Note: the PDK is modified. The flow below ran on ASAP7 with modified .lib files, in which the cells' delays, pin capacitances and power were randomly rescaled. The results are therefore not those of the original ASAP7. The other PDK files (.lef, .gds, wire RC) are unchanged.

**config.mk**
```make
export PLATFORM = asap7
export DESIGN_NAME = hazard_ctrl
export DESIGN_NICKNAME = d
export VERILOG_FILES = /design/src/rtl/hazard_ctrl_pkg.sv /design/src/rtl/sat_counter.sv /design/src/rtl/hazard_ctrl.sv
export SDC_FILE = /design/constraint.sdc
export NUM_CORES = 1
export LEC_CHECK = 0
export BUFFER_PORTS_ARGS = -buffer_cell BUFx2_ASAP7_75t_R
export CORE_UTILIZATION = 53
export CORNER = TC
export DETAILED_ROUTE_END_ITERATION = 10
export MAX_ROUTING_LAYER = M5
export PLACE_DENSITY = 0.81
export SLEW_MARGIN = 0
export SYNTH_ARGS = -nofsm -noshare
export SYNTH_HDL_FRONTEND = slang
export SYNTH_SLANG_ARGS = --single-unit
export TC_NLDM_LIB_FILES = /design/modified/asap7sc7p5t_AO_RVT_TT_nldm_211120.lib /design/modified/asap7sc7p5t_INVBUF_RVT_TT_nldm_220122.lib /design/modified/asap7sc7p5t_OA_RVT_TT_nldm_211120.lib /design/modified/asap7sc7p5t_SIMPLE_RVT_TT_nldm_211120.lib /design/modified/asap7sc7p5t_SEQ_RVT_TT_nldm_220123.lib
```
**constraint.sdc**
```tcl
# times in ps, capacitances in fF
create_clock -name clk -period 365 [get_ports clk]
set_input_delay 109.5 -clock clk [delete_from_list [all_inputs] [get_ports clk]]
set_output_delay 109.5 -clock clk [all_outputs]
set_load 0.5 [all_outputs]
```
**src/rtl/hazard_ctrl_pkg.sv**
```systemverilog
// Shared definitions for the pipeline hazard controller: forwarding codes,
// FSM state encoding and stall-counter width.
package hazard_ctrl_pkg;

  localparam int STALL_CNT_W = 16;

  localparam logic [5:0] DEP_NONE        = 6'd0;
  localparam logic [5:0] DEP_ALU_EX      = 6'd1;
  localparam logic [5:0] DEP_ALU_MEM     = 6'd2;
  localparam logic [5:0] DEP_MEMRD_EX_RS = 6'd3;
  localparam logic [5:0] DEP_MEMRD_EX_RT = 6'd3;
  localparam logic [5:0] DEP_WB          = 6'd4;
  localparam logic [5:0] DEP_MEMRD_MEM   = 6'd5;

  typedef enum logic [1:0] {
    RUN    = 2'd0,
    DMISS  = 2'd1,
    IMISS  = 2'd2,
    HALTED = 2'd3
  } hz_state_e;

  // Only a load still in EX needs a bubble; every other code (including
  // out-of-range ones) is satisfied by forwarding.
  function automatic logic is_load_use(input logic [5:0] rs, input logic [5:0] rt);
    return (rs == DEP_MEMRD_EX_RS) || (rt == DEP_MEMRD_EX_RT);
  endfunction

endpackage

```
**src/rtl/sat_counter.sv**
```systemverilog
// Saturating up-counter; increments one cycle after inc, sticks at all-ones.
// Synchronous active-high clear; no backpressure.
module sat_counter #(
  parameter int W = 16
) (
  input  logic         clk,
  input  logic         reset,
  input  logic         inc,
  output logic [W-1:0] cnt
);

  logic [W-1:0] cnt_q;
  logic [W-1:0] cnt_d;

  always_comb begin
    cnt_d = cnt_q;
    if (inc && (cnt_q != {W{1'b1}})) cnt_d = cnt_q + W'(1);
  end

  always_ff @(posedge clk) begin
    if (reset) cnt_q <= '0;
    else       cnt_q <= cnt_d;
  end

  assign cnt = cnt_q;

endmodule

```
**src/rtl/hazard_ctrl.sv**
```systemverilog
// Pipeline hazard controller: combinational stage enables from FSM state and
// hazard inputs; a suppressed mispredict is remembered until IF/ID next advances.
module hazard_ctrl
  import hazard_ctrl_pkg::*;
(
  input  logic                   clk,
  input  logic                   reset,
  input  logic [5:0]             dep_code_rs,
  input  logic [5:0]             dep_code_rt,
  input  logic                   mispredict_ID,
  input  logic                   imem_ready,
  input  logic                   dmem_req_MEM,
  input  logic                   dmem_ready,
  input  logic                   halt_WB,
  output logic                   pc_write,
  output logic                   ifid_write,
  output logic                   ifid_flush,
  output logic                   idex_bubble,
  output logic                   exmem_write,
  output logic                   memwb_write,
  output logic                   halted,
  output logic [STALL_CNT_W-1:0] stall_cycles
);

  hz_state_e state_q, state_d;
  logic      pending_q, pending_d;
  logic      freeze;
  logic      load_use;
  logic      d_miss;

  always_comb begin
    state_d     = state_q;
    pending_d   = pending_q;
    freeze      = 1'b0;
    pc_write    = 1'b1;
    ifid_write  = 1'b1;
    ifid_flush  = 1'b0;
    idex_bubble = 1'b0;
    exmem_write = 1'b1;
    memwb_write = 1'b1;
    halted      = 1'b0;
    load_use    = is_load_use(dep_code_rs, dep_code_rt);
    d_miss      = dmem_req_MEM && !dmem_ready;

    if (state_q == HALTED) begin
      freeze = 1'b1;
      halted = 1'b1;
    end else if (halt_WB) begin
      freeze  = 1'b1;
      state_d = HALTED;
    end else begin
      case (state_q)
        DMISS: begin
          if (!dmem_ready) begin
            freeze    = 1'b1;
            pending_d = pending_q | mispredict_ID;
          end else begin
            ifid_flush = pending_q | mispredict_ID;
            state_d    = RUN;
          end
        end
        IMISS: begin
          if (d_miss) begin
            freeze    = 1'b1;
            pending_d = pending_q | mispredict_ID;
            state_d   = DMISS;
          end else if (mispredict_ID) begin
            ifid_flush = 1'b1;
            state_d    = RUN;
          end else if (!imem_ready) begin
            pc_write   = 1'b0;
            ifid_flush = 1'b1;
          end else begin
            ifid_flush = pending_q;
            state_d    = RUN;
          end
        end
        default: begin
          if (d_miss) begin
            freeze    = 1'b1;
            pending_d = pending_q | mispredict_ID;
            state_d   = DMISS;
          end else if (load_use) begin
            pc_write    = 1'b0;
            ifid_write  = 1'b0;
            idex_bubble = 1'b1;
            pending_d   = pending_q | mispredict_ID;
          end else if (mispredict_ID) begin
            ifid_flush = 1'b1;
          end else if (!imem_ready) begin
            pc_write   = 1'b0;
            ifid_flush = 1'b1;
            state_d    = IMISS;
          end else begin
            ifid_flush = pending_q;
          end
        end
      endcase
    end

    if (freeze) begin
      pc_write    = 1'b0;
      ifid_write  = 1'b0;
      exmem_write = 1'b0;
      memwb_write = 1'b0;
    end

    // Any cycle IF/ID loads carries the owed flush with it.
    if (ifid_write) pending_d = 1'b0;

    if (reset) begin
      pc_write    = 1'b0;
      ifid_write  = 1'b0;
      ifid_flush  = 1'b0;
      idex_bubble = 1'b0;
      exmem_write = 1'b0;
      memwb_write = 1'b0;
      halted      = 1'b0;
    end
  end

  always_ff @(posedge clk) begin
    if (reset) begin
      state_q   <= RUN;
      pending_q <= 1'b0;
    end else begin
      state_q   <= state_d;
      pending_q <= pending_d;
    end
  end

  sat_counter #(
    .W(STALL_CNT_W)
  ) u_stall_cnt (
    .clk  (clk),
    .reset(reset),
    .inc  (!reset && (state_q != HALTED) && !pc_write),
    .cnt  (stall_cycles)
  );

endmodule

```
**asap7_excerpts/config.mk**
```make
# Some lines of asap7/config.mk
# A value set with ?= is a default, which the design's own settings replace.
export DONT_USE_CELLS          = *x1p*_ASAP7* *xp*_ASAP7*
export DONT_USE_CELLS          += SDF* ICG*
export IO_PLACER_H             ?= M4
export IO_PLACER_V             ?= M5
export PLACE_DENSITY ?= 0.60
export MIN_ROUTING_LAYER       ?= M2
export MIN_CLK_ROUTING_LAYER   ?= M4
export MAX_ROUTING_LAYER       ?= M7
```
**asap7_excerpts/tech.lef**
```lef
# Some lines of asap7/lef/asap7_tech_1x_201209.lef
LAYER M1
  TYPE ROUTING ;
  DIRECTION VERTICAL ;
  PITCH 0.036 ;
  WIDTH 0.018 ;
END M1
LAYER M2
  TYPE ROUTING ;
  DIRECTION HORIZONTAL ;
  WIDTH 0.018 ;
  PITCH 0.045 0.036 ;
END M2
LAYER M3
  TYPE ROUTING ;
  DIRECTION VERTICAL ;
  PITCH 0.036 ;
  WIDTH 0.018 ;
END M3
LAYER M4
  TYPE ROUTING ;
  DIRECTION HORIZONTAL ;
  PITCH 0.048 ;
  WIDTH 0.024 ;
END M4
LAYER M5
  TYPE ROUTING ;
  DIRECTION VERTICAL ;
  PITCH 0.048 ;
  WIDTH 0.024 ;
END M5
LAYER M6
  TYPE ROUTING ;
  DIRECTION HORIZONTAL ;
  PITCH 0.064 ;
  WIDTH 0.032 ;
END M6
LAYER M7
  TYPE ROUTING ;
  DIRECTION VERTICAL ;
  PITCH 0.064 ;
  WIDTH 0.032 ;
  TYPE ROUTING ;
  DIRECTION VERTICAL ;
END M7
# Some lines of asap7/lef/asap7sc7p5t_28_R_1x_220121a.lef
SITE asap7sc7p5t
  CLASS CORE ;
  SIZE 0.054 BY 0.270 ;
END asap7sc7p5t
```
**asap7_excerpts/setRC.tcl**
```tcl
# Some lines of asap7/setRC.tcl
# kohm/um and fF/um, for estimates until the routed wires are extracted.
set_layer_rc -layer M2 -resistance 4.62311E-02 -capacitance 1.84542E-01
set_layer_rc -layer M3 -resistance 3.63251E-02 -capacitance 1.53955E-01
set_layer_rc -layer M4 -resistance 2.03083E-02 -capacitance 1.89434E-01
set_layer_rc -layer M5 -resistance 1.93005E-02 -capacitance 1.71593E-01
set_layer_rc -layer M6 -resistance 1.18619E-02 -capacitance 1.76146E-01
set_layer_rc -layer M7 -resistance 1.25311E-02 -capacitance 1.47030E-01
set_wire_rc -signal -resistance 3.23151E-02 -capacitance 1.73323E-01
set_wire_rc -clock -resistance 5.13971E-02 -capacitance 1.44549E-01
```
**asap7_excerpts/modified/cells.lib**
```liberty
/* Modified .lib (not the original ASAP7 values) */
/* Excerpt of the modified library that the flow read. Cells: for some kinds of gate, the type with
   the most total area after synthesis of the first run. Some cells of the worst setup path after
   layout of the first run are included. Delay tables are given for some arcs of that path, cut to
   the rows and columns near its slews and loads. The other tables are samples, cut to their first
   index points. All files have the units and conditions of the first. Everything else is left out.
   */
/* /design/modified/asap7sc7p5t_AO_RVT_TT_nldm_211120.lib (modified) */
library (asap7sc7p5t_AO_RVT_TT_nldm_211120) {
  delay_model : table_lookup;
  capacitive_load_unit (1,ff);
  leakage_power_unit : "1pW";
  time_unit : "1ps";
  voltage_unit : "1V";
  nom_voltage : 0.7;
  lu_table_template (delay_template_7x7_x1) {
    variable_1 : input_net_transition;
    variable_2 : total_output_net_capacitance;
  }
  cell (AO21x1_ASAP7_75t_R) {
    area : 0.08748;
    leakage_power () {
      value : 64.3065;
    }
    pin (Y) {
      direction : output;
      function : "(A1 * A2) + (B)";
      timing () {
        related_pin : "A1";
        timing_sense : positive_unate;
        timing_type : combinational;
        cell_rise (delay_template_7x7_x1) {
          index_1 ("5, 10, 20");
          index_2 ("0.72, 1.44");
          values ( \
            "13.1262, 15.7026", \
            "13.9984, 16.5735", \
            "15.6005, 18.1784" \
          );
        }
      }
    }
    pin (A1) {
      direction : input;
      capacitance : 0.483742;
      rise_capacitance : 0.483742;
      fall_capacitance : 0.476307;
    }
    pin (A2) {
      direction : input;
      capacitance : 0.495917;
      rise_capacitance : 0.495917;
      fall_capacitance : 0.495561;
    }
    pin (B) {
      direction : input;
      capacitance : 0.496541;
      rise_capacitance : 0.491124;
      fall_capacitance : 0.496541;
    }
  }
}
/* /design/modified/asap7sc7p5t_INVBUF_RVT_TT_nldm_220122.lib (modified) */
library (asap7sc7p5t_INVBUF_RVT_TT_nldm_211120) {
  lu_table_template (delay_template_7x7_x1) {
    variable_1 : input_net_transition;
    variable_2 : total_output_net_capacitance;
  }
  power_lut_template (power_template_7x7_x1) {
    variable_1 : input_transition_time;
    variable_2 : total_output_net_capacitance;
  }
  cell (BUFx2_ASAP7_75t_R) {
    area : 0.0729;
    pin (Y) {
      direction : output;
      function : "A";
      timing () {
        related_pin : "A";
        timing_sense : positive_unate;
        timing_type : combinational;
        cell_fall (delay_template_7x7_x1) {
          index_1 ("5, 10, 20");
          index_2 ("1.44, 2.88");
          values ( \
            "15.3293, 17.8597", \
            "16.7281, 19.2765", \
            "19.7825, 22.2599" \
          );
        }
      }
    }
    pin (A) {
      direction : input;
      capacitance : 0.502222;
      rise_capacitance : 0.502222;
      fall_capacitance : 0.502176;
    }
  }
  cell (BUFx6f_ASAP7_75t_R) {
    area : 0.1458;
    leakage_power () {
      value : 204.636;
    }
    pin (Y) {
      direction : output;
      function : "A";
    }
    pin (A) {
      direction : input;
      capacitance : 1.1307;
      rise_capacitance : 1.12959;
      fall_capacitance : 1.1307;
    }
  }
  cell (INVx1_ASAP7_75t_R) {
    area : 0.04374;
    leakage_power () {
      value : 29.1605;
    }
    pin (Y) {
      direction : output;
      function : "!A";
      timing () {
        related_pin : "A";
        timing_sense : negative_unate;
        timing_type : combinational;
        cell_rise (delay_template_7x7_x1) {
          index_1 ("5, 10, 20");
          index_2 ("0.72, 1.44, 2.88");
          values ( \
            "4.835, 6.88887, 10.9028", \
            "6.08955, 8.13113, 12.119", \
            "8.11524, 10.688, 14.8152" \
          );
        }
      }
      internal_power () {
        related_pin : "A";
        rise_power (power_template_7x7_x1) {
          index_1 ("5, 10, 20");
          index_2 ("0.72, 1.44, 2.88");
          values ( \
            "0.154402, 0.158441, 0.161171", \
            "0.147621, 0.151432, 0.152599", \
            "0.145244, 0.147653, 0.152442" \
          );
        }
      }
    }
    pin (A) {
      direction : input;
      capacitance : 0.613729;
      rise_capacitance : 0.613729;
      fall_capacitance : 0.613451;
    }
  }
}
/* /design/modified/asap7sc7p5t_OA_RVT_TT_nldm_211120.lib (modified) */
library (asap7sc7p5t_OA_RVT_TT_nldm_211120) {
  lu_table_template (delay_template_7x7_x1) {
    variable_1 : input_net_transition;
    variable_2 : total_output_net_capacitance;
  }
  cell (OA211x2_ASAP7_75t_R) {
    area : 0.11664;
    leakage_power () {
      value : 76.0541;
    }
    pin (Y) {
      direction : output;
      function : "(A1 * B * C) + (A2 * B * C)";
    }
    pin (A1) {
      direction : input;
      capacitance : 0.429521;
      rise_capacitance : 0.425148;
      fall_capacitance : 0.429521;
    }
    pin (A2) {
      direction : input;
      capacitance : 0.454879;
      rise_capacitance : 0.454653;
      fall_capacitance : 0.454879;
    }
    pin (B) {
      direction : input;
      capacitance : 0.346555;
      rise_capacitance : 0.346555;
      fall_capacitance : 0.341043;
    }
    pin (C) {
      direction : input;
      capacitance : 0.35592;
      rise_capacitance : 0.35592;
      fall_capacitance : 0.348353;
    }
  }
  cell (OA21x2_ASAP7_75t_R) {
    area : 0.10206;
    pin (Y) {
      direction : output;
      function : "(A1 * B) + (A2 * B)";
      timing () {
        related_pin : "A1";
        timing_sense : positive_unate;
        timing_type : combinational;
        cell_fall (delay_template_7x7_x1) {
          index_1 ("10, 20, 40");
          index_2 ("1.44, 2.88");
          values ( \
            "22.354, 25.4483", \
            "24.6, 27.6907", \
            "28.6925, 31.8047" \
          );
        }
      }
    }
    pin (A1) {
      direction : input;
      capacitance : 0.488122;
      rise_capacitance : 0.481488;
      fall_capacitance : 0.488122;
    }
    pin (A2) {
      direction : input;
      capacitance : 0.514704;
      rise_capacitance : 0.513853;
      fall_capacitance : 0.514704;
    }
    pin (B) {
      direction : input;
      capacitance : 0.503936;
      rise_capacitance : 0.503936;
      fall_capacitance : 0.497298;
    }
  }
}
/* /design/modified/asap7sc7p5t_SIMPLE_RVT_TT_nldm_211120.lib (modified) */
library (asap7sc7p5t_SIMPLE_RVT_TT_nldm_211120) {
  lu_table_template (delay_template_7x7_x1) {
    variable_1 : input_net_transition;
    variable_2 : total_output_net_capacitance;
  }
  power_lut_template (power_template_7x7_x1) {
    variable_1 : input_transition_time;
    variable_2 : total_output_net_capacitance;
  }
  cell (AND3x1_ASAP7_75t_R) {
    area : 0.08748;
    leakage_power () {
      value : 38.2888;
    }
    pin (Y) {
      direction : output;
      function : "(A * B * C)";
      timing () {
        related_pin : "A";
        timing_sense : positive_unate;
        timing_type : combinational;
        cell_rise (delay_template_7x7_x1) {
          index_1 ("5, 10, 20");
          index_2 ("0.72, 1.44");
          values ( \
            "15.5513, 18.2368", \
            "16.4713, 19.1904", \
            "18.5062, 21.1471" \
          );
        }
      }
    }
    pin (A) {
      direction : input;
      capacitance : 0.654628;
      rise_capacitance : 0.653903;
      fall_capacitance : 0.654628;
    }
    pin (B) {
      direction : input;
      capacitance : 0.613847;
      rise_capacitance : 0.613847;
      fall_capacitance : 0.600622;
    }
    pin (C) {
      direction : input;
      capacitance : 0.613042;
      rise_capacitance : 0.613042;
      fall_capacitance : 0.598597;
    }
  }
  cell (NAND2x1_ASAP7_75t_R) {
    area : 0.08748;
    leakage_power () {
      value : 44.7054;
    }
    pin (Y) {
      direction : output;
      function : "(!A) + (!B)";
      timing () {
        related_pin : "A";
        timing_sense : negative_unate;
        timing_type : combinational;
        cell_fall (delay_template_7x7_x1) {
          index_1 ("20, 40");
          index_2 ("0.72, 1.44");
          values ( \
            "10.2112, 12.6153", \
            "12.6935, 15.6567" \
          );
        }
      }
      internal_power () {
        related_pin : "B";
        rise_power (power_template_7x7_x1) {
          index_1 ("5, 10");
          index_2 ("0.72, 1.44");
          values ( \
            "0.190017, 0.197576", \
            "0.182542, 0.188464" \
          );
        }
      }
    }
    pin (A) {
      direction : input;
      capacitance : 0.752539;
      rise_capacitance : 0.752539;
      fall_capacitance : 0.725018;
    }
    pin (B) {
      direction : input;
      capacitance : 0.752652;
      rise_capacitance : 0.751521;
      fall_capacitance : 0.752652;
    }
  }
  cell (NOR2x1_ASAP7_75t_R) {
    area : 0.08748;
    leakage_power () {
      value : 59.9058;
    }
    pin (Y) {
      direction : output;
      function : "(!A * !B)";
      timing () {
        related_pin : "A";
        timing_sense : negative_unate;
        timing_type : combinational;
        cell_rise (delay_template_7x7_x1) {
          index_1 ("5, 10");
          index_2 ("0.72, 1.44, 2.88");
          values ( \
            "7.02708, 9.15136, 13.3362", \
            "8.16553, 10.3066, 14.5132" \
          );
        }
      }
    }
    pin (A) {
      direction : input;
      capacitance : 1.12152;
      rise_capacitance : 1.07939;
      fall_capacitance : 1.12152;
    }
    pin (B) {
      direction : input;
      capacitance : 1.13924;
      rise_capacitance : 1.13924;
      fall_capacitance : 1.13648;
    }
  }
  cell (OR4x1_ASAP7_75t_R) {
    area : 0.10206;
    leakage_power () {
      value : 55.0727;
    }
    pin (Y) {
      direction : output;
      function : "(A) + (B) + (C) + (D)";
      timing () {
        related_pin : "D";
        timing_sense : positive_unate;
        timing_type : combinational;
        cell_fall (delay_template_7x7_x1) {
          index_1 ("5, 10, 20");
          index_2 ("0.72, 1.44, 2.88");
          values ( \
            "21.2709, 23.632, 27.4593", \
            "21.8571, 24.2108, 28.0376", \
            "22.9384, 25.3043, 29.1307" \
          );
        }
      }
    }
    pin (A) {
      direction : input;
      capacitance : 0.560404;
      rise_capacitance : 0.560404;
      fall_capacitance : 0.556948;
    }
    pin (B) {
      direction : input;
      capacitance : 0.518744;
      rise_capacitance : 0.50861;
      fall_capacitance : 0.518744;
    }
    pin (C) {
      direction : input;
      capacitance : 0.51491;
      rise_capacitance : 0.504807;
      fall_capacitance : 0.51491;
    }
    pin (D) {
      direction : input;
      capacitance : 0.533198;
      rise_capacitance : 0.521504;
      fall_capacitance : 0.533198;
    }
  }
}
/* /design/modified/asap7sc7p5t_SEQ_RVT_TT_nldm_220123.lib (modified) */
library (asap7sc7p5t_SEQ_RVT_TT_nldm_220123) {
  lu_table_template (delay_template_7x7) {
    variable_1 : input_net_transition;
    variable_2 : total_output_net_capacitance;
  }
  power_lut_template (passive_power_template_7x1) {
    variable_1 : input_transition_time;
  }
  cell (DFFHQNx1_ASAP7_75t_R) {
    area : 0.2916;
    leakage_power () {
      value : 156.221;
    }
    pin (QN) {
      direction : output;
      function : "IQN";
      timing () {
        related_pin : "CLK";
        timing_sense : non_unate;
        timing_type : rising_edge;
        cell_rise (delay_template_7x7) {
          index_1 ("5, 10");
          index_2 ("0.72, 1.44");
          values ( \
            "44.0725, 48.653", \
            "45.6946, 50.2803" \
          );
        }
      }
    }
    pin (CLK) {
      direction : input;
      capacitance : 0.455747;
      rise_capacitance : 0.455488;
      fall_capacitance : 0.455747;
      internal_power () {
        when : "(!D * !QN)";
        fall_power (passive_power_template_7x1) {
          index_1 ("5, 10, 20");
          values ( \
            "0.74025, 0.735822, 0.728213" \
          );
        }
      }
    }
    pin (D) {
      direction : input;
      capacitance : 0.536469;
      rise_capacitance : 0.536469;
      fall_capacitance : 0.533478;
    }
    ff (IQN,IQNN) {
      clocked_on : "CLK";
      next_state : "!D";
    }
  }
}
```
# results with the modified .lib
# Word-level counts from Yosys, hierarchy flattened
# Cells that the tools add are included.
[op_classes] eq_ne=14 mux=57 reduce_logical=13 n_bitwise=3 addsub=1
[op_table] operator="two-way mux 1 bit" n=44
[op_table] operator="two-way mux 2 bit" n=9
[op_table] operator="adder 16 x 1 -> 16 bit (second input constant)" n=1
[op_table] operator="inequality test 16 bit (second input constant)" n=1
[op_table] operator="== test 6 x 2 -> 1 bit (second input constant)" n=2
[op_table] operator="inequality test 5 x 1 -> 1 bit (second input constant)" n=2
[op_table] operator="inequality test 2 bit (second input constant)" n=3
[op_table] operator="one-hot mux 1 bit (2 select lines)" n=3
[op_table] operator="AND reduction 6 bit" n=1
[op_table] operator="inequality test 5 x 2 -> 1 bit (second input constant)" n=1
[op_table] operator="inequality test 5 bit (second input constant)" n=1
[op_table] operator="AND reduction 5 bit" n=1
[op_table] operator="== test 2 bit (second input constant)" n=2
[op_table] operator="logical AND 1 bit" n=4
[op_table] operator="one-hot mux 2 bit (2 select lines)" n=1
[op_table] operator="OR reduction 2 bit" n=2
[op_table] operator="logical NOT 1 bit" n=3
[op_table] operator="inequality test 3 bit (second input constant)" n=1
[op_table] operator="nonzero test 3 bit" n=1
[op_table] operator="== test 2 x 1 -> 1 bit (second input constant)" n=1
[op_table] operator="inverter 1 bit" n=2
[op_table] operator="logical OR 1 bit" n=1
[op_table] operator="OR 1 bit" n=1
[totals] reg_bits=19 word_cells=91

# Depth between registers and ports, before layout
# Gate-level depths: netlist of the first run.
[logic_depth] word_depth=12 depth_mapped=9 ltp_nobuf=6

# Hierarchy
# Synthesis of the first run repeated with hierarchy kept, for this count alone.
[hier_totals] cells_unflattened=168 area_unflattened_um2=19.523
[by_module_without_submodules] mod="sat_counter" seq_area_each_um2=4.666 n_inst=1 area_per_inst_um2=12.670 cells_per_inst=103
[by_module_without_submodules] mod="hazard_ctrl" seq_area_each_um2=0.875 n_inst=1 area_per_inst_um2=6.853 cells_per_inst=65

# Least setup slack after synthesis of the first run
# OpenSTA, ideal clock, no wires.
[synth_timing] kind="in2out" startpoint="input dep_code_rs[3]" endpoint="output ifid_flush" stages=5 path_buffers=0 t_arrival_ps=217.5 required_time_ps=255.5 slack_ps=38.0 cell_sequence="OR4x1 OAI22x1 NAND2x1 OA211x2 OA21x2"
[synth_via] elab_chain_len=8
[synth_rtl] item="start, declared" line_no="hazard_ctrl.sv:8" rtl="input logic [5:0] dep_code_rs,"
[synth_rtl] item="== test 6 x 2 -> 1 bit" line_no="hazard_ctrl_pkg.sv:25" rtl="return (rs == DEP_MEMRD_EX_RS) || (rt == DEP_MEMRD_EX_RT);"
[synth_rtl] item="logical OR 1 bit" line_no="hazard_ctrl_pkg.sv:25"
[synth_rtl] item="two-way mux 1 bit" line_no="hazard_ctrl.sv:83" rtl="end else if (load_use) begin"
[synth_rtl] item="two-way mux 1 bit" line_no="hazard_ctrl.sv:79" rtl="if (d_miss) begin"
[synth_rtl] item="one-hot mux 1 bit (2 select lines)" line_no="hazard_ctrl.sv:52" rtl="case (state_q)"
[synth_rtl] item="two-way mux 1 bit" line_no="hazard_ctrl.sv:48" rtl="end else if (halt_WB) begin"
[synth_rtl] item="two-way mux 1 bit" line_no="hazard_ctrl.sv:45" rtl="if (state_q == HALTED) begin"
[synth_rtl] item="two-way mux 1 bit" line_no="hazard_ctrl.sv:111" rtl="if (reset) begin"
[synth_rtl] item="end, declared" line_no="hazard_ctrl.sv:17" rtl="output logic ifid_flush,"
# Every way passes these cells.

# Final worst setup path of the first run
# Same ends and word-level chain as after synthesis.

# Cells and area after synthesis of the first run, for the excerpt's cell types
[synth_cell_usage] cell_type="DFFHQNx1" n=19 total_area_um2=5.540
[synth_cell_usage] cell_type="INVx1" n=27 total_area_um2=1.181
[synth_cell_usage] cell_type="NAND2x1" n=12 total_area_um2=1.050
[synth_cell_usage] cell_type="OA211x2" n=9 total_area_um2=1.050
[synth_cell_usage] cell_type="OR4x1" n=10 total_area_um2=1.021
[synth_cell_usage] cell_type="AO21x1" n=11 total_area_um2=0.962
[synth_cell_usage] cell_type="OA21x2" n=9 total_area_um2=0.919
[synth_cell_usage] cell_type="AND3x1" n=7 total_area_um2=0.612
[synth_cell_usage] cell_type="BUFx6f" n=4 total_area_um2=0.583
[synth_cell_usage] cell_type="NOR2x1" n=5 total_area_um2=0.437
[synth_cell_usage] cell_type="BUFx2" n=5 total_area_um2=0.364
[synth_cell_usage] cell_type="types not in the excerpt (17)" n=46 total_area_um2=5.118
[synth_cell_usage] cell_type="total" n=164 total_area_um2=18.837

# Cell delays on the worst setup path of the routed design of the first run
# Loads are pin plus wire capacitance. Wire resistance can move a delay away from a plain table lookup.
[layout_path_start] kind="in2out" input_arrival_ps=109.5
[layout_arcs] cell_type="BUFx2" arc="A->Y" edge_in_out="fall->fall" input_wire_delay_ps=0.0 input_transition_ps=0.1 load_cap_fF=0.60 arc_delay_ps=12.5
[layout_arcs] cell_type="OR4x1" arc="D->Y" edge_in_out="fall->fall" input_wire_delay_ps=0.0 input_transition_ps=5.7 load_cap_fF=1.02 arc_delay_ps=22.3
[layout_arcs] cell_type="OAI22x1" arc="B2->Y" edge_in_out="fall->rise" input_wire_delay_ps=0.1 input_transition_ps=9.3 load_cap_fF=1.74 arc_delay_ps=15.5
[layout_arcs] cell_type="NAND2x1" arc="A->Y" edge_in_out="rise->fall" input_wire_delay_ps=0.2 input_transition_ps=23.7 load_cap_fF=0.47 arc_delay_ps=9.8
[layout_arcs] cell_type="OA211x2" arc="C->Y" edge_in_out="fall->fall" input_wire_delay_ps=0.0 input_transition_ps=10.9 load_cap_fF=0.60 arc_delay_ps=32.5
[layout_arcs] cell_type="OA21x2" arc="A1->Y" edge_in_out="fall->fall" input_wire_delay_ps=0.0 input_transition_ps=11.2 load_cap_fF=0.54 arc_delay_ps=20.7
[layout_arcs] cell_type="BUFx2" arc="A->Y" edge_in_out="fall->fall" input_wire_delay_ps=0.0 input_transition_ps=7.3 load_cap_fF=0.70 arc_delay_ps=14.7
[layout_capture] t_arrival_ps=238.0 required_time_ps=255.5 slack_ps=17.5

# results with the modified .lib
==> impl_results.md, run 1 <==
* Top cell by count, worst path: BUFx2
* Bufs and invs on worst path at 2
* Worst-margin pin slew at approximately 110 ps
* Worst path cell trace: BUFx2 -> OR4x1 -> OAI22x1 -> NAND2x1 -> OA211x2 -> OA21x2 -> BUFx2
* Status: finished clean
* First-pass GRT wire length at roughly 640 um
* Die Footprint at around 63 um2
* Routed WL at approximately 390 um
* CP endpoint kind: output port
* Power density over cell area at between 6000 and 7000 nW/um2
* Peak VDD IR at roughly 4700 uV
* Clock Sinks at 19
* Worst Setup Slack, final at between 15 and 20 ps
* RSZ-0062 raised after global routing: no
* Placed wire-length estimate at 307 um
* CP peak stage delay at 33 ps
* Skew final at 3.47 ps
* Hold path depth at 1
* YS warnings at 1
* Cell total after placement at around 240
* # diodes at 0
* Worst skew pair latency at 38 ps
* Setup WS pre-CTS at around 18 ps
* Critical Path Start Type: input pin
* H-tree depth at 1
* Pin count of the biggest net entering global routing at 14
* Clock-pin slew on the worst setup and hold paths at between 20 and 30 ps
* Endpoints failing setup at 0
* Gr usage total at a little over a tenth
* DIE WIDTH at approximately 8 um
* Levels on crit path at 7
* Post-DRT Antenna Nets at 0
* Top sig layer: M5
* Final period utilization at 95.2%
* Ports at 42
* Postcts setup bufs at 0
* Hold Crit Class: flop to flop
* Crit path max fanout at 2
* WS Path Type: input pin to output port
* Top FF cell, synth: DFFHQNx1
* CP delay by family, top: compound AO/OA/AOI/OAI gates
* CTS Hold Bufs at 0
* Layout area overhead at 17.9%
* Grt ovf at 0
* Cell Area, Synth at 18.8 um2
* Vias in the first global route at ~1,600
* WP data arrival at 238 ps
* Worst EP required at ~260 ps
* Longest Clk Path Bufs at 2
* Final nets at between 200 and 250
* Max_slew headroom at 66.9%
* Maximum clock rate at 2.88 GHz
* Starting Density at a little under three fifths
* Vias at between 1,500 and 2,000
* Mean post-synth cell area at between 0.1 and 0.15 um2
* Max Slew Vio Count at 0
* CP max-delay cell: OA211x2
* M4 WL at around 34 um
* Post-synthesis sequential element count at 19
* Post-cts repair resize count at 0
* Setup TNS at 0 ps
* Die H at about 8.0 um
* M3 wire len at ~190 um
* Inserted Clock Buffers at 3
* Total power draw at between 0.1 and 0.15 mW
* Gpl congestion at 0.555
* Leakage power at approximately 11 nW
* Root Buffer: BUFx2
* Port bufs at 41
* Layout cell share with drive strength beyond 1 at around 37%
* DRT iter0 DRCs at 68
* Vias per cell at roughly 6.5
* Core Area at 33.4 um2
* Max-cap violations at 0
* CTS tree: done
* Seq/Total Area, Yosys at between 20% and 30%
* First-pass iteration count of the detailed router at 2
* DRC at 0
* R2R depth at 6
* Distinct cells, synth at 28
* Tmin final at between 300 and 400 ps
* Wire length per cell at approximately 1.6 um
* Cells after Synth at around 160
* Row count at 21
* Layout Cells excl Fill at 240
* Hold Fails Final Rpt at 0
* Async SR Flop Fraction at 0%
* WL M2 at 137 um
* Synthesized net count at 183
==> area by class of cell <==
| class | instances | area (um2) |
|---|---|---|
| clock buffers | 3 | 0.219 |
| clock inverters | 1 | 0.0583 |
| fillers | 199 | 11.2 |
| inverters | 30 | 1.39 |
| multi-input cells | 102 | 10.6 |
| flip-flops and latches | 19 | 5.54 |
| well taps | 42 | 1.22 |
| repair buffers | 43 | 3.16 |
==> layout by cell type (no fill, tap or decap), drive strengths merged, types with 3 or more instances in the layout <==
cell / netlist / routed
INV: 30 / 31
OR4: 10 / 10
AO21: 11 / 11
OA211: 9 / 9
NAND2: 12 / 12
BUF: 13 / 46
OAI21: 6 / 6
OR5: 3 / 3
OA21: 9 / 9
OR3: 10 / 10
AOI21: 6 / 6
AND3: 7 / 7
NOR2: 5 / 5
DFFHQN: 19 / 19
==> power breakdown <==
part	total [mW]	switching [mW]	internal [mW]
combinational	0.0271	0.0142	0.0129
clock	0.0272	0.0193	0.00788
sequential	0.0838	0.00243	0.0814
==> cells in the mapped netlist (all sizes together), types with 2 or more instances <==
cell / number / area [um2]
OAI21: 6 / 0.700
OA211: 9 / 1.05
AND4: 2 / 0.204
OA21: 9 / 0.919
OR2: 2 / 0.175
OR3: 10 / 0.875
AND3: 7 / 0.612
OR5: 3 / 0.350
AOI21: 6 / 0.700
AND2: 2 / 0.175
AOI211: 2 / 0.350
INV: 30 / 1.39
NAND2: 12 / 1.05
BUF: 13 / 1.30
DFFHQN: 19 / 5.54
OR4: 10 / 1.02
NOR2: 5 / 0.437
AO21: 11 / 0.962
==> logic make-up (layout without fill, tap and decap cells) <==
kind of cell | after synthesis | in the layout | share of synthesized area [%]
AOI/OAI and AO/OA | 48 | 48 | 29.5
buffers and inverters | 43 | 77 | 14.2
DFF | 19 | 19 | 29.4
and+or+nand+nor | 54 | 54 | 26.9
==> path summary, 6_finish.rpt <==
check | slack (ps) | from | endpoint
setup / recovery | 17 | dep_code_rs[3] | ifid_flush
hold / removal | 50 | u_stall_cnt.cnt[15]$_SDFFE_PP0P_ | u_stall_cnt.cnt[15]$_SDFFE_PP0P_
setup reg to reg | 106 | state_q[1]$_SDFFE_PP0P_ | u_stall_cnt.cnt[4]$_SDFFE_PP0P_
hold reg to reg | 50 | u_stall_cnt.cnt[15]$_SDFFE_PP0P_ | u_stall_cnt.cnt[15]$_SDFFE_PP0P_
==> routing by layer <==
metal,track usage [%],vias to the layer above
M7,-,-
M4,2.46,33
M6,-,0
M5,3.33,0
M2,16.7,805
M3,16.4,90
M1,-,633
==> state kept, by name, summed over array words and instances (netlist names) <==
register	flops
pending_q	1
state_q	2
u_stall_cnt.cnt	16
==> through the flow <==
| step | hold WS (ps) | instance area [um2] | utilization [%] |
|---|---|---|---|
| 6_report | 49.5 | 22.2 | 66.5 |
| 3_5_place_dp | 50.3 | 21.9 | 65.7 |
| 5_1_grt | 50.9 | 22.2 | 66.5 |
| 2_1_floorplan | 47.7 | 18.8 | - |
| 4_1_cts | 49.6 | 22.2 | 66.5 |
| 3_3_place_gp | 49.3 | 21.9 | 65.7 |
Power figures use the tool's default switching activity.
==> run 2, diff against run 1 <==
Settings changed: PLACE_DENSITY 0.81 to 0.86.
# results with the modified .lib
==> impl_results.md, run 2 (synthesized netlist as in run 1, its figures left out) <==
* Worst setup path startpoint: dep_code_rs[3]
* Total power draw at 0.139 mW (+0.72%)
* Crit path max fanout at 2 (unchanged)
* Max FFs per register at 16 (unchanged)
* Max_slew headroom at 67.6% (+0.70 points)
* Hold Crit Class: flop to flop
* Hold path depth at 1 (unchanged)
* CP delay by family, top: compound AO/OA/AOI/OAI gates
* Worst EP required at 256 ps (about the same)
* Maximum clock rate at 2.89 GHz (+0.42%)
* CTS Hold Bufs at 0 (unchanged)
* WS Path Type: input pin to output port
* WHS Endpoint: u_stall_cnt.cnt[15]$_SDFFE_PP0P_
* Combinational share of power at 19.5% (about the same)
* Port bufs at 41 (unchanged)
* Skew final at 3.11 ps (-0.358 ps)
* Inserted Clock Buffers at 3 (unchanged)
* Gr usage total at 10.3% (-0.16 points)
* Layout Cells excl Fill at 240 (unchanged)
* Post-DRT Antenna Nets at 0 (unchanged)
* WP data arrival at 237 ps (about the same)
* Final instance area at 22.2 um2 (about the same)
* H-tree depth at 1 (unchanged)
* Gpl congestion at 0.563 (+1.4%)
* Clock Sinks at 19 (unchanged)
* M4 WL at 37 um (+8.8%)
* Tmin final at 346 ps (-1.47 ps)
* Peak VDD IR at 5000 uV (+7.0%)
* Hold Fails Final Rpt at 0 (unchanged)
* Endpoints failing setup at 0 (unchanged)
* Clock-pin slew on the worst setup and hold paths at 26 ps (about the same)
* Reg-to-Reg Start: state_q[1]$_SDFFE_PP0P_
* Commonest cells after routing, fill and taps aside: BUFx2 (45), INVx1 (27), DFFHQNx1 (19)
* Pin count of the biggest net entering global routing at 14 (unchanged)
* Cell total after placement at 236 (unchanged)
* Wire length per cell at 1.59 um (-2.1%)
* Worst-margin pin slew at 104 ps (-2.25 ps)
* Worst skew pair latency at 38 ps (about the same)
* CP endpoint kind: output port
* Post-layout util at 66.6% (about the same)
* DP Area at 21.9 um2 (unchanged)
* Starting Density at 56.4% (unchanged)
* R2R Setup Slk at 102 ps (-4 ps)
* M3 wire len at 192 um (+3.2%)
* First-pass iteration count of the detailed router at 2 (unchanged)
* CTS tree: done
* Longest Clk Path Bufs at 2 (unchanged)
* Setup TNS at 0 ps (unchanged)
* Vias per cell at 6.60 (+1.5%)
* Worst path cell trace: BUFx2 -> OR4x1 -> OAI22x1 -> NAND2x1 -> OA211x2 -> OA21x2 -> BUFx2
* Final nets at 218 (unchanged)
* Ports at 42 (unchanged)
* Top cell by count, worst path: BUFx2
* Postcts setup bufs at 0 (unchanged)
* Core Area at 33.4 um2 (unchanged)
* Max-cap violations at 0 (unchanged)
* R2R depth at 6 (unchanged)
* Post-cts repair resize count at 0 (unchanged)
* Die H at 7.96 um (unchanged)
* Die Footprint at 63.4 um2 (unchanged)
* Grt ovf at 0 (unchanged)
* Power density over cell area at 6260 nW/um2 (+0.65%)
* First-pass GRT wire length at 628 um (-2.2%)
* Placed wire-length estimate at 306 um (-0.36%)
* NetSw at 0.0355 mW (-1.0%)
* CP peak stage delay at 32 ps (about the same)
* Max Slew Vio Count at 0 (unchanged)
* Register Area at 5.54 um2 (unchanged)
* Sw Share at 25.5% (-0.46 points)
* Layout area overhead at 18.0% (about the same)
* Row count at 21 (unchanged)
* Vias in the first global route at 1,528 (-3.2%)
* Routed WL at 381 um (-2.1%)
* WL M2 at 124 um (-9.5%)
* Root Buffer: BUFx2
* DRT iter0 DRCs at 52 (-24%)
* Bufs and invs on worst path at 2 (unchanged)
* Sequential power share at 60.4% (-0.3 points)
* DRC at 0 (unchanged)
* Status: finished clean
* RSZ-0062 raised after global routing: no
* Fillers at 173 (-13%)
* Final period utilization at 94.8% (-0.40 points)
* Clock share of power at 20.2% (+0.5 points)
* Vias at 1,584 (+1.5%)
* Critical Path Start Type: input pin
* Internal Pwr Total at 0.104 mW (+1.3%)
* Commonest non-fill, non-tap cell in the layout: BUFx2
* Footprint of the multi-input gates at 10.6 um2 (unchanged)
* Layout cell share with drive strength beyond 1 at 36.9% (unchanged)
* HP Start: u_stall_cnt.cnt[15]$_SDFFE_PP0P_
* DIE WIDTH at 7.96 um (unchanged)
* CP max-delay cell: OA211x2
* # diodes at 0 (unchanged)
* Worst R2R End: u_stall_cnt.cnt[4]$_SDFFE_PP0P_
* Leakage power at 10.7 nW (about the same)
## run 2: cell count changes in the layout (fill, tap and decap cells not counted)
cell / change
BUFx2: +1
INVx2: -1
## run 2: worst reg2reg max path, stage delays in order, from the launching register on
cell and delay (ps):
DFFHQNx1 81, INVx3 14, OR3x1 23, AOI21x1 25, AOI211x1 58, AO21x1 30
OA211x2 30
## run 2: cell type report
class                      instances  share of cell area, %
sequential                        19                   24.9
clock buffer                       4                   1.31
multi-input combinational        102                   47.8
timing repair buffer              43                   14.2
tap                               42                   5.51
inverter                          30                   6.23
## run 2: stage by stage
stage	setup slack [ps]	hold slack, ps
6_report	19.0	49.1
5_1_grt	15.9	50.7
4_1_cts	18.7	49.4
3_5_place_dp	18.6	50.0
3_3_place_gp	19.4	49.7
2_1_floorplan	38.0	47.7
## run 2: routing by layer
| layer | vias up | track usage (%) | share of wire, % |
|---|---|---|---|
| M4 | 34 | 2.73 | 9.7 |
| M3 | 102 | 16.3 | 50 |
| M2 | 815 | 15.9 | 33 |
| M6 | 0 | - | 0 |
| M5 | 0 | 3.47 | 7.1 |
| M1 | 633 | - | - |
| M7 | - | - | 0 |
## run 2: worst max path at each step
stage,to,cells past startpoint
2_1_floorplan,ifid_flush,5
3_3_place_gp,ifid_flush,7
3_5_place_dp,ifid_flush,7
4_1_cts,ifid_flush,7
5_1_grt,ifid_flush,7
6_report,ifid_flush,7
## run 2: power groups by stage
stage | sequential, mW | combinational, mW | clock, mW
finish | 0.0840 | 0.0271 | 0.0280
global route | 0.0841 | 0.0284 | 0.0293
CTS | 0.0839 | 0.0271 | 0.0280
detailed placement | 0.0874 | 0.0270 | 0
global placement | 0.0873 | 0.0264 | 0
floorplan | 0.0862 | 0.0228 | 0
==> run 3, diff against run 2 <==
Settings changed: CORE_UTILIZATION 53 to 57, PLACE_DENSITY 0.86 to 0.92.
Clock period 365 ps to 430 ps, I/O delays scaled along.
# results with the modified .lib
==> impl_results.md, run 3 (synthesized netlist as in run 1, its figures left out) <==
* Vias in the first global route at 1,457 (-4.6%)
* Layout Cells excl Fill at 237 (-1.3%)
* Skew final at 3.73 ps (+0.617 ps)
* Die H at 7.75 um (-2.7%)
* Port bufs at 41 (unchanged)
* Post-cts repair resize count at 0 (unchanged)
* WP data arrival at 270 ps (+34 ps)
* Row count at 20 (-4.8%)
* Post-layout util at 72.0% (+5.5 points)
* Starting Density at 61.5% (+5.1 points)
* Leakage power at 10.6 nW (-0.92%)
* DRC at 0 (unchanged)
* Cell total after placement at 233 (-1.3%)
* CP max-delay cell: OA211x2
* Final nets at 217 (-0.46%)
* WS Path Type: input pin to output port
* Status: finished clean
* First-pass GRT wire length at 634 um (+0.96%)
* Wire length per cell at 1.62 um (+2.3%)
* # diodes at 0 (unchanged)
* Clock Sinks at 19 (unchanged)
* CTS tree: done
* Vias at 1,544 (-2.5%)
* Gr usage total at 10.5% (+0.25 points)
* Hold Crit Class: flop to flop
* Worst skew pair latency at 38 ps (about the same)
* Max-cap violations at 0 (unchanged)
* Grt ovf at 0 (unchanged)
* Peak VDD IR at 3660 uV (-27%)
* Inserted Clock Buffers at 3 (unchanged)
* Endpoints failing setup at 0 (unchanged)
* Top sig layer: M5
* Max Slew Vio Count at 0 (unchanged)
* CTS Hold Bufs at 0 (unchanged)
* Tmin final at 399 ps
* Die Footprint at 60.0 um2 (-5.3%)
* WL M2 at 134 um (+8.1%)
* Root Buffer: BUFx2
* CP delay by family, top: compound AO/OA/AOI/OAI gates
* Placed wire-length estimate at 314 um (+2.5%)
* RSZ-0062 raised after global routing: no
* DP Area at 21.8 um2 (-0.66%)
* Vias per cell at 6.51 (-1.3%)
* Worst-margin pin slew at 107 ps (+3.08 ps)
* Commonest non-fill, non-tap cell in the layout: BUFx2
* Postcts setup bufs at 0 (unchanged)
* Clock-pin slew on the worst setup and hold paths at 29 ps (+2 ps)
* Worst path cell trace: BUFx2 -> OR4x1 -> OAI22x1 -> NAND2x1 -> OA211x2 -> OA21x2 -> BUFx2
* Power density over cell area at 5300 nW/um2 (-15%)
* Hold Fails Final Rpt at 0 (unchanged)
* Core Area at 30.6 um2 (-8.3%)
* Critical Path Start Type: input pin
* First-pass iteration count of the detailed router at 2 (unchanged)
* Post-DRT Antenna Nets at 0 (unchanged)
* DRT iter0 DRCs at 55 (+5.8%)
* Gpl congestion at 0.616 (+9.4%)
* Total power draw at 0.117 mW (-16%)
* DIE WIDTH at 7.75 um (-2.7%)
* Max_slew headroom at 66.6% (-0.96 points)
* Worst EP required at 301 ps (+45 ps)
* Longest Clk Path Bufs at 2 (unchanged)
* Pin count of the biggest net entering global routing at 14 (unchanged)
* M4 WL at 40 um (+8.1%)
* Layout cell share with drive strength beyond 1 at 36.5% (-0.32 points)
* CP peak stage delay at 33 ps (about the same)
* Max FFs per register at 16 (unchanged)
* H-tree depth at 1 (unchanged)
* Final period utilization at between 90% and 100%
* CP endpoint kind: output port
* Layout area overhead at 17.1%
* Top cell by count, worst path: BUFx2
* Routed WL at 385 um (+1.0%)
* Commonest cells after routing, fill and taps aside: BUFx2 (44), INVx1 (27), DFFHQNx1 (19)
* M3 wire len at 198 um (+3.1%)
* Crit path max fanout at 5 (+3)
* Maximum clock rate at between 2 and 3 GHz
* Final instance area at 22.1 um2 (-0.72%)
* Ports at 42 (unchanged)
* Bufs and invs on worst path at 2 (unchanged)
* Setup TNS at 0 ps (unchanged)
## run 3: cell type report
type                    instances  area [um2]
multi-input cells             102        10.6
fillers                       151        8.56
flip-flops and latches         19        5.54
repair buffers                 42        3.08
inverters                      30        1.39
well taps                      40        1.17
clock buffers                   3       0.219
clock inverters                 1      0.0583
## run 3: final timing paths
check / end / depth (start not counted) / slack (ps) / from
min reg2reg: u_stall_cnt.cnt[15]$_SDFFE_PP0P_ / 1 / 50 / u_stall_cnt.cnt[15]$_SDFFE_PP0P_
max reg2reg: u_stall_cnt.cnt[8]$_SDFFE_PP0P_ / 6 / 166 / state_q[1]$_SDFFE_PP0P_
max: ifid_flush / 7 / 31 / dep_code_rs[3]
min: u_stall_cnt.cnt[15]$_SDFFE_PP0P_ / 1 / 50 / u_stall_cnt.cnt[15]$_SDFFE_PP0P_
## run 3: per-layer routing
layer | track usage (%) | vias up
M7 | - | -
M6 | - | 0
M5 | 2.29 | 0
M4 | 2.59 | 15
M3 | 17.4 | 115
M2 | 16.7 | 783
M1 | - | 631
## run 3: metrics by stage
| step | hold WS [ps] | setup slack, ps |
|---|---|---|
| 2_1_floorplan | 47.7 | 64.0 |
| 3_3_place_gp | 49.5 | 33.5 |
| 3_5_place_dp | 50.6 | 31.1 |
| 4_1_cts | 49.8 | 30.7 |
| 5_1_grt | 50.1 | 27.5 |
| 6_report | 50.0 | 30.8 |
## run 3: where the power goes
part	internal (mW)	switching [mW]
combinational	0.0109	0.0119
sequential	0.0691	0.00214
clock	0.00668	0.0161
total	0.0867	0.0301
